### src/rtl/cpu_mem_loader.sv
// cpu_mem_loader: bring-up writer that fills data memory from a word stream.
// Frame format: start address, count N, then N data words. A frame with
// N == 0 terminates loading. The loader then keeps the core in reset for
// HOLD_CYCLES more cycles before releasing it.
//
// Handshake: a word transfers on a posedge where in_valid && in_ready.
// in_ready depends only on the registered FSM state, never on in_valid.
// The source may hold in_valid with stable data for as long as it likes.
// While HOLD or RUN is active, in_valid is ignored.
module cpu_mem_loader #(
    parameter int DATA_W      = 16,
    parameter int ADDR_W      = 16,
    parameter int HOLD_CYCLES = 4
) (
    input  logic              clk,
    input  logic              reset,
    input  logic [DATA_W-1:0] in_data,
    input  logic              in_valid,
    output logic              in_ready,
    output logic [ADDR_W-1:0] memAddr,
    output logic [DATA_W-1:0] memWrData,
    output logic              memWrEn,
    output logic              coreReset,
    output logic              done,
    output logic              frame_err,
    output logic [2:0]        dbg_state_o
);

    localparam int HOLD_W = (HOLD_CYCLES < 2) ? 1 : $clog2(HOLD_CYCLES + 1);
    localparam logic [HOLD_W-1:0] HOLD_INIT = HOLD_W'(HOLD_CYCLES);

    typedef enum logic [2:0] {
        S_ADDR  = 3'd0,
        S_COUNT = 3'd1,
        S_DATA  = 3'd2,
        S_HOLD  = 3'd3,
        S_RUN   = 3'd4
    } state_t;

    state_t              state_q;
    logic [ADDR_W-1:0]   addr_q;
    logic [DATA_W-1:0]   cnt_q;
    logic [HOLD_W-1:0]   hold_q;
    logic [ADDR_W-1:0]   mem_addr_q;
    logic [DATA_W-1:0]   mem_wr_data_q;
    logic                mem_wr_en_q;
    logic                core_reset_q;
    logic                done_q;
    logic                frame_err_q;

    logic                accept_d;
    logic [ADDR_W-1:0]   addr_inc_d;
    logic                addr_wrap_d;

    // The stream is open only in the three loading states.
    assign in_ready    = (state_q == S_ADDR) || (state_q == S_COUNT) || (state_q == S_DATA);
    assign accept_d    = in_valid && in_ready;
    assign addr_inc_d  = addr_q + ADDR_W'(1);
    assign addr_wrap_d = &addr_q;

    assign memAddr     = mem_addr_q;
    assign memWrData   = mem_wr_data_q;
    assign memWrEn     = mem_wr_en_q;
    assign coreReset   = core_reset_q;
    assign done        = done_q;
    assign frame_err   = frame_err_q;
    assign dbg_state_o = state_q;

    // Loader FSM with registered write port, core reset and status outputs.
    always_ff @(posedge clk) begin
        if (reset) begin
            state_q       <= S_ADDR;
            addr_q        <= '0;
            cnt_q         <= '0;
            hold_q        <= '0;
            mem_addr_q    <= '0;
            mem_wr_data_q <= '0;
            mem_wr_en_q   <= 1'b0;
            core_reset_q  <= 1'b1;
            done_q        <= 1'b0;
            frame_err_q   <= 1'b0;
        end else begin
            // The write strobe lasts one cycle per accepted data word.
            mem_wr_en_q <= 1'b0;
            case (state_q)
                S_ADDR: begin
                    if (accept_d) begin
                        addr_q  <= ADDR_W'(in_data);
                        state_q <= S_COUNT;
                    end
                end
                S_COUNT: begin
                    if (accept_d) begin
                        if (in_data == '0) begin
                            hold_q  <= HOLD_INIT;
                            state_q <= S_HOLD;
                        end else begin
                            cnt_q   <= in_data;
                            state_q <= S_DATA;
                        end
                    end
                end
                S_DATA: begin
                    if (accept_d) begin
                        mem_wr_en_q   <= 1'b1;
                        mem_addr_q    <= addr_q;
                        mem_wr_data_q <= in_data;
                        addr_q        <= addr_inc_d;
                        cnt_q         <= cnt_q - DATA_W'(1);
                        // Wrapping past the top of memory still writes, but it is flagged.
                        if (addr_wrap_d) begin
                            frame_err_q <= 1'b1;
                        end
                        if (cnt_q == DATA_W'(1)) begin
                            state_q <= S_ADDR;
                        end
                    end
                end
                S_HOLD: begin
                    // Core reset drops on the same edge that enters RUN.
                    if (hold_q == HOLD_W'(1)) begin
                        hold_q       <= '0;
                        core_reset_q <= 1'b0;
                        done_q       <= 1'b1;
                        state_q      <= S_RUN;
                    end else begin
                        hold_q <= hold_q - HOLD_W'(1);
                    end
                end
                S_RUN: begin
                    state_q <= S_RUN;
                end
                default: begin
                    state_q <= S_ADDR;
                end
            endcase
        end
    end

endmodule

### config.mk
export PLATFORM = asap7
export DESIGN_NAME = cpu_mem_loader
export DESIGN_NICKNAME = d
export VERILOG_FILES = /design/src/rtl/cpu_mem_loader.sv
export SDC_FILE = /design/constraint.sdc
export NUM_CORES = 1
export LEC_CHECK = 0
export BUFFER_PORTS_ARGS = -buffer_cell BUFx4_ASAP7_75t_R
export CORE_ASPECT_RATIO = 1.1
export CORE_UTILIZATION = 50
export CORNER = TC
export DETAILED_ROUTE_END_ITERATION = 6
export HOLD_SLACK_MARGIN = 15.0
export PLACE_DENSITY = 0.77
export SYNTH_ARGS = -nofsm -noshare
export SYNTH_HDL_FRONTEND = slang
export SYNTH_SLANG_ARGS = --single-unit
### constraint.sdc
# times in ps, capacitances in fF
create_clock -name clk -period 400 [get_ports clk]
set_clock_uncertainty 10 [all_clocks]
set_input_delay 80 -clock clk [delete_from_list [all_inputs] [get_ports clk]]
set_output_delay 80 -clock clk [all_outputs]
set_load 5 [all_outputs]
==> results of run 1 <==
-- critical path: stages, from the launching register on --
cell and delay (ps):
DFFHQNx1 92, INVx1 40, BUFx3 45, BUFx4 44
-- cell usage in the layout (no fill, tap or decap), types with 5 or more instances in the layout --
| cell | instances |
|---|---|
| DFFHQNx1 | 74 |
| OR3x1 | 14 |
| OA21x2 | 19 |
| BUFx3 | 10 |
| AO21x1 | 63 |
| AOI21x1 | 16 |
| AND3x1 | 21 |
| OR2x2 | 6 |
| OA211x2 | 40 |
| OAI21x1 | 12 |
| OR4x1 | 13 |
| BUFx4 | 67 |
| AND2x2 | 19 |
| INVx1 | 68 |
| NOR2x1 | 12 |
| NAND2x1 | 17 |
| AO32x1 | 10 |
| AND4x1 | 5 |
-- per-layer routing --
layer,track usage,vias up,wire (um)
M1,-,1768,-
M2,0.215,2416,458
M3,0.190,285,621
M4,0.0236,53,123
M5,0.0340,0,49
M6,0,0,0
M7,0,-,0
-- sequential cells by signal (all words and copies together), names as in the netlist --
name,cells
coreReset,1
cnt_q,16
memAddr,16
memWrData,16
done,1
hold_q,3
addr_q,16
frame_err,1
dbg_state_o,3
memWrEn,1
-- how the worst max path moves through the flow --
stage	start	endpoint	slack (ps)	cells past startpoint
finish	dbg_state_o[1]	dbg_state_o[1]	17	3
global route	dbg_state_o[1]	dbg_state_o[1]	5	3
CTS	dbg_state_o[1]	dbg_state_o[1]	18	3
detailed placement	in_data[4]	cnt_q[8]	29	7
global placement	in_data[11]	cnt_q[8]	32	7
floorplan	in_data[4]	cnt_q[4]	97	6
-- stage by stage --
step / worst slack [ps] / cells / power (mW) / hold slack, ps
finish: 16.6 / 606 / 0.578 / 41.2
global route: 4.68 / 606 / 0.592 / 38.7
global placement: 31.8 / 590 / 0.355 / 43.6
CTS: 17.7 / 606 / 0.579 / 39.9
floorplan: 97.2 / 474 / 0.336 / 41.9
detailed placement: 28.6 / 590 / 0.356 / 43.7
-- power by group --
group | leakage [nW] | internal, mW | switching [mW] | total, mW
Clock | 4.29 | 0.144 | 0.0875 | 0.231
Sequential | 16.4 | 0.233 | 0.0101 | 0.243
Combinational | 46.1 | 0.0477 | 0.0566 | 0.104
-- cell type report --
type | count | area, um^2
fillers | 599 | 45.3
multi-input cells | 295 | 30.4
flip-flops and latches | 74 | 21.6
repair buffers | 70 | 7.09
inverters | 69 | 3.03
clock buffers | 13 | 2.67
well taps | 82 | 2.39
clock inverters | 3 | 0.496
-- cells by family after synthesis --
family,share of synthesized area
xor+xnor,0.00552
simple gates,0.184
compound gates,0.334
buf+inv,0.105
flops,0.372
==> flow_summary.toml, run 1 <==
[yosys]
seq_area_frac_synth = 0.372
syn_area_um2 = 58.1
synth_top_area_share = 0.372
synthCells = 474
synth_top_area_cell = "DFFHQNx1"
ys_dominant_reg_cell = "DFFHQNx1"
synth.avg_cell_area_um2 = 0.122
yosysMostFrequentCell = "DFFHQNx1"
ys_ff_latch = 74
ys_warn_count = 1
synth_area_leaders = "DFFHQNx1 (37%), AO21x1 (9.5%), OA211x2 (8.0%), INVx1 (5.1%), OA21x2 (3.3%)"
async_flop_share = 0
synth_nets = 493
ys_top_cells_by_count = "DFFHQNx1 (74), INVx1 (68), AO21x1 (63)"
yosysUniqueCellTypes = 37

[worst_setup_path]
worstSetupEndpointType = "output port"
crit_type = "flop to output port"
r2r_slack_ps = 40
setup.worst_path.start_class = "flop"
reg2reg_depth = 6
timing.rr.start = "dbg_state_o[1]"
critical_path.max_fanout = 23
required_ps = 310
rr_endpoint = "cnt_q[15]"
arrival_ps = 293

[power]
max-vdd-ir-drop_mv = 4.10
p_leak_nw = 66.7
power.density_nw_per_um2 = 8550

[timing]
rsz0062_at_grt = "no"
fin_tns_setup_ps = 0
setup_violations = 0
worst_slew_pin_slew_ps = 144
finalCritPeriodShare = 0.959
fmax_ghz = 2.61
finalCriticalPeriod_ps = 383
slew_headroom = 0.550
hold_violations = 0
maxSlewViolCount = 0

[finish]
nets = 538
area_growth_pct = 16.5
drive_gt1_frac = 0.347
utilization = 0.599
design_area_um2 = 67.7
antenna_cells = 0

[clocking]
numCtsBuffers = 9
clock_latency_ps = 65
cts.sinks = 74
cts_setup_buffers = 0
tritoncts = "built"
clk_pin_slew_worst_paths_ps = 26
htreeDepth = 3
clock-root-buffer = "BUFx4"
postCtsHoldBufs = 0
clk_path_buf_depth = 2
cts_resized = 0

[drt]
vias = 4522
drc = 0
avgRoutedWirePerCell_um = 2.07
drtIter0Drc = 96
postRouteAntennaNets = 0
drt-vias-per-instance = 7.46
first_pass_iters = 4
wirelength_um = 1250

[grt]
grt_pass1_vias = 4215
grt_overflow_total = 0
grt_pass1_wl_um = 2010
grt_usage = 0.0945
grt_max_degree = 51

[worst_hold_path]
min_from = "in_data[10]"
worstHoldEndpoint = "cnt_q[10]"
holdPathStages = 3
min_path_type = "input pin to flop"

[run]
maxCapViolations = 0

[floorplan]
die_x_um = 12.3
die_y_um = 13.3
core_area_um2 = 113
ios = 59
rows = 41
initial_core_util = 0.514
fp.dieArea_um2 = 163

[placement]
dp_hpwl_um = 914
placed_area_um2 = 64.5
place.gp.congestion = 0.577
port_buffers = 58

[outcome]
outcome = "finished, final reports clean"
(Power assumes the default switching activity.)
==> inputs of run 2 (changes only) <==
--- a/config.mk
+++ b/config.mk
@@ -6,7 +6,7 @@
 export NUM_CORES = 1
 export LEC_CHECK = 0
 export BUFFER_PORTS_ARGS = -buffer_cell BUFx4_ASAP7_75t_R
-export CORE_ASPECT_RATIO = 1.1
+export CORE_ASPECT_RATIO = 1.25
 export CORE_UTILIZATION = 50
 export CORNER = TC
 export DETAILED_ROUTE_END_ITERATION = 6
==> flow_summary.toml, run 2 (synthesis results as in run 1) <==
[placement]
pre_cts_ws_ps = 37.8
dp_hpwl_um = 946
port_buffers = 58
place_inst = 597
place.gp.congestion = 0.584

[finish]
fillCellCount = 585
antenna_cells = 0
layout_commonest_cell = "DFFHQNx1"
finalNonFillerCells = 613
nets = 539
layout_common_cells = "DFFHQNx1 (74), INVx1 (68), BUFx4 (67), AO21x1 (63), OA211x2 (40)"
area_growth_pct = 15.7
drive_gt1_frac = 0.349
multi_input_area_um2 = 30.4
register_area_um2 = 21.6

[drt]
avgRoutedWirePerCell_um = 2.12
drc = 0
wirelength_um = 1300
vias = 4625
postRouteAntennaNets = 0
drtIter0Drc = 171
first_pass_iters = 5
drt-vias-per-instance = 7.54

[floorplan]
die_x_um = 11.6
rows = 44
initial_core_util = 0.508
die_y_um = 14.0
ios = 59
core_area_um2 = 114
fp.dieArea_um2 = 163

[clocking]
htreeDepth = 3
clock_latency_ps = 65
clk_pin_slew_worst_paths_ps = 27
cts.sinks = 74
clock-root-buffer = "BUFx4"
postCtsHoldBufs = 0
tritoncts = "built"
cts_resized = 0
numCtsBuffers = 9
clk_path_buf_depth = 2
cts_setup_buffers = 0

[timing]
finalCriticalPeriod_ps = 389
slew_headroom = 0.508
finalCritPeriodShare = 0.973
worst_slack_ps = 10.6
fmax_ghz = 2.57
worst_slew_pin_slew_ps = 157
maxSlewViolCount = 0
rsz0062_at_grt = "no"
fin_tns_setup_ps = 0
hold_violations = 0
setup_violations = 0

[worst_setup_path]
setup.worst_path.start_class = "flop"
arrival_ps = 299
worstSetupEndpointType = "output port"
crit_slowest_cell = "DFFHQNx1"
required_ps = 310
cpPeakStageDelay_ps = 73
path_delay_family = "buffers and inverters"
critical_path.max_fanout = 44
crit_type = "flop to output port"
path_cells = "INVx1 > BUFx3 > BUFx4"
crit_buf_inv = 3

[grt]
grt_overflow_total = 0
grt_max_degree = 45
grt_pass1_wl_um = 2010
grt_usage = 0.0970
grt_pass1_vias = 4221

[run]
maxCapViolations = 0

[outcome]
outcome = "finished, final reports clean"

[power]
p_leak_nw = 65.9
power_uw = 549
max-vdd-ir-drop_mv = 3.92
power.density_nw_per_um2 = 8170

[worst_hold_path]
min_path_type = "input pin to flop"
run 2: cell count changes in the layout (fill, tap and decap cells not counted):
cell	delta
INVx3	-1
BUFx2	+1
BUFx24	-2
BUFx6f	-1
BUFx10	+2
CKINVDCx5p33	-1
BUFx3	+2
INVx6	+1
run 2: path summary, 6_finish.rpt:
check                 start             end  slack [ps]  cells past startpoint
max          dbg_state_o[1]  dbg_state_o[1]          11                      3
min              in_data[9]    memWrData[9]          42                      2
max reg2reg  dbg_state_o[1]    memWrData[7]          68                      5
min reg2reg       frame_err       frame_err          44                      1
run 2: report_power, final:
| part | total (mW) | switching [mW] | leakage, nW | internal, mW |
|---|---|---|---|---|
| Combinational | 0.106 | 0.0577 | 46.1 | 0.0479 |
| Clock | 0.200 | 0.0838 | 3.47 | 0.117 |
| Sequential | 0.243 | 0.00988 | 16.4 | 0.233 |
run 2: stage by stage:
stage	hold WS [ps]	util	area, um^2
3_3_place_gp	43.6	0.567	64.7
4_1_cts	41.8	0.588	67.2
2_1_floorplan	41.9	-	58.1
6_report	42.5	0.588	67.2
5_1_grt	38.9	0.588	67.2
3_5_place_dp	44.2	0.567	64.7
run 2: per-layer routing:
metal	up-vias	share of wire	global-route usage	wire length, um
M7	-	0	0	0
M6	0	0	0	0
M5	0	0.052	0.0481	68
M4	63	0.089	0.0181	115
M3	321	0.53	0.212	687
M2	2471	0.33	0.192	428
M1	1770	-	-	-
run 2: area by class of cell:
cell class              instances  share of cell area
inverters                      69              0.0451
multi-input cells             295               0.452
clock buffers                  14              0.0339
clock inverters                 2             0.00326
flip-flops and latches         74               0.321
repair buffers                 71               0.106
well taps                      88              0.0382
==> inputs of run 3 (changes only) <==
--- a/config.mk
+++ b/config.mk
@@ -5,10 +5,12 @@
 export SDC_FILE = /design/constraint.sdc
 export NUM_CORES = 1
 export LEC_CHECK = 0
+export ABC_AREA = 1
 export BUFFER_PORTS_ARGS = -buffer_cell BUFx4_ASAP7_75t_R
 export CORE_ASPECT_RATIO = 1.25
 export CORE_UTILIZATION = 50
 export CORNER = TC
+export CTS_BUF_LIST = BUFx4_ASAP7_75t_R BUFx8_ASAP7_75t_R
 export DETAILED_ROUTE_END_ITERATION = 6
 export HOLD_SLACK_MARGIN = 15.0
 export PLACE_DENSITY = 0.77
==> flow_summary.toml, run 3 <==
[outcome]
outcome = "finished, final reports clean"

[yosys]
synthCells = 523
yosysMostFrequentCell = "INVx1"
syn_area_um2 = 62.5
ys_top_cells_by_count = "INVx1 (82), OA21x2 (75), DFFHQNx1 (74)"
seq_area_frac_synth = 0.345
synth_nets = 542
synth_top_area_cell = "DFFHQNx1"
synth.avg_cell_area_um2 = 0.120
synth_area_leaders = "DFFHQNx1 (35%), OA21x2 (12%), AOI21x1 (9.3%), NAND2x1 (6.7%), OAI21x1 (6.5%)"
ys_ff_latch = 74
yosysUniqueCellTypes = 27
synth_top_area_share = 0.345
ys_warn_count = 1
async_flop_share = 0
ys_dominant_reg_cell = "DFFHQNx1"

[power]
sequentialPowerShare = 0.470
p_leak_nw = 66.9
power.density_nw_per_um2 = 7340
p_int_uw = 348
p_clk_frac = 0.264
swShare = 0.336
max-vdd-ir-drop_mv = 3.00
p_switching_uw = 176
p_comb_frac = 0.266
power_uw = 524

[clocking]
cts.sinks = 74
postCtsHoldBufs = 0
numCtsBuffers = 9
clock_latency_ps = 64
tritoncts = "built"
cts_resized = 0
clk_path_buf_depth = 2
clock-root-buffer = "BUFx4"
htreeDepth = 3
clk_pin_slew_worst_paths_ps = 25
cts_setup_buffers = 0

[floorplan]
die_y_um = 14.5
initial_core_util = 0.507
core_area_um2 = 123
die_x_um = 12.0
ios = 59
fp.dieArea_um2 = 174
rows = 46

[timing]
worst_slack_ps = 58.1
hold_violations = 0
fin_tns_setup_ps = 0
setup_violations = 0
finalCriticalPeriod_ps = 342
fin_hold_ws_ps = 33.3
slew_headroom = 0.556
worst_slew_pin_slew_ps = 142
finalCritPeriodShare = 0.855
fmax_ghz = 2.92
rsz0062_at_grt = "no"
maxSlewViolCount = 0

[drt]
avgRoutedWirePerCell_um = 1.72
postRouteAntennaNets = 0
first_pass_iters = 4
wl_m2_um = 440
drt-vias-per-instance = 6.50
wirelength_um = 1160
wl_m3_um = 603
drc = 0
wl_m4_um = 76
drtIter0Drc = 71
vias = 4366

[finish]
antenna_cells = 0
design_area_um2 = 71.5
layout_common_cells = "INVx1 (81), OA21x2 (75), DFFHQNx1 (74), BUFx4 (67), AOI21x1 (50)"
utilization = 0.579
fillCellCount = 661
nets = 594
layout_commonest_cell = "INVx1"
area_growth_pct = 14.3
finalNonFillerCells = 672
drive_gt1_frac = 0.329

[worst_setup_path]
required_ps = 310
path_delay_family = "flip-flops"
crit_type = "flop to output port"
crit_slowest_cell = "DFFHQNx1"
crit_buf_inv = 2
worstSetupEndpointType = "output port"
arrival_ps = 252
cpPeakStageDelay_ps = 95
path_cells = "INVx1 > BUFx4"
critical_path.max_fanout = 9
setup.worst_path.start_class = "flop"

[placement]
place_inst = 656
pre_cts_ws_ps = 83.9
placed_area_um2 = 69.9
place.gp.congestion = 0.551
port_buffers = 58
dp_hpwl_um = 900

[grt]
grt_max_degree = 35
grt_pass1_wl_um = 1910
grt_overflow_total = 0
grt_usage = 0.0840
grt_pass1_vias = 4150

[worst_hold_path]
min_path_type = "input pin to flop"

[run]
maxCapViolations = 0
run 3: routing by layer:
| metal | share of wire | GRT usage |
|---|---|---|
| M5 | 0.033 | 0.0270 |
| M2 | 0.38 | 0.185 |
| M7 | 0 | 0 |
| M4 | 0.066 | 0.0181 |
| M3 | 0.52 | 0.177 |
| M6 | 0 | 0 |
run 3: logic make-up after synthesis:
group / synth area share
AO/OA/AOI/OAI: 0.327
AND/OR/NAND/NOR: 0.216
buffers and inverters: 0.0938
flip-flops: 0.345
XOR/XNOR: 0.0180
run 3: area by class of cell:
| type | instances | area, um^2 | area share |
|---|---|---|---|
| timing repair buffer | 66 | 6.74 | 0.0942 |
| sequential | 74 | 21.6 | 0.302 |
| tap | 92 | 2.68 | 0.0375 |
| clock inverter | 6 | 0.496 | 0.00694 |
| inverter | 85 | 3.81 | 0.0532 |
| clock buffer | 10 | 1.09 | 0.0153 |
| multi-input combinational | 339 | 35.1 | 0.491 |
run 3: power by group through the flow:
stage | sequential (mW) | combinational (mW) | clock, mW
floorplan | 0.253 | 0.120 | 0
global placement | 0.255 | 0.138 | 0
detailed placement | 0.256 | 0.140 | 0
CTS | 0.246 | 0.140 | 0.141
global route | 0.247 | 0.147 | 0.148
finish | 0.246 | 0.140 | 0.139
run 3: path summary, 6_finish.rpt:
check	startpoint	endpoint	slack [ps]	cells past startpoint
worst max-delay path	dbg_state_o[1]	dbg_state_o[1]	58	2
worst min-delay path	in_valid	memWrEn	33	2
worst max register to register	dbg_state_o[0]	cnt_q[5]	81	8
worst min register to register	coreReset	coreReset	42	1
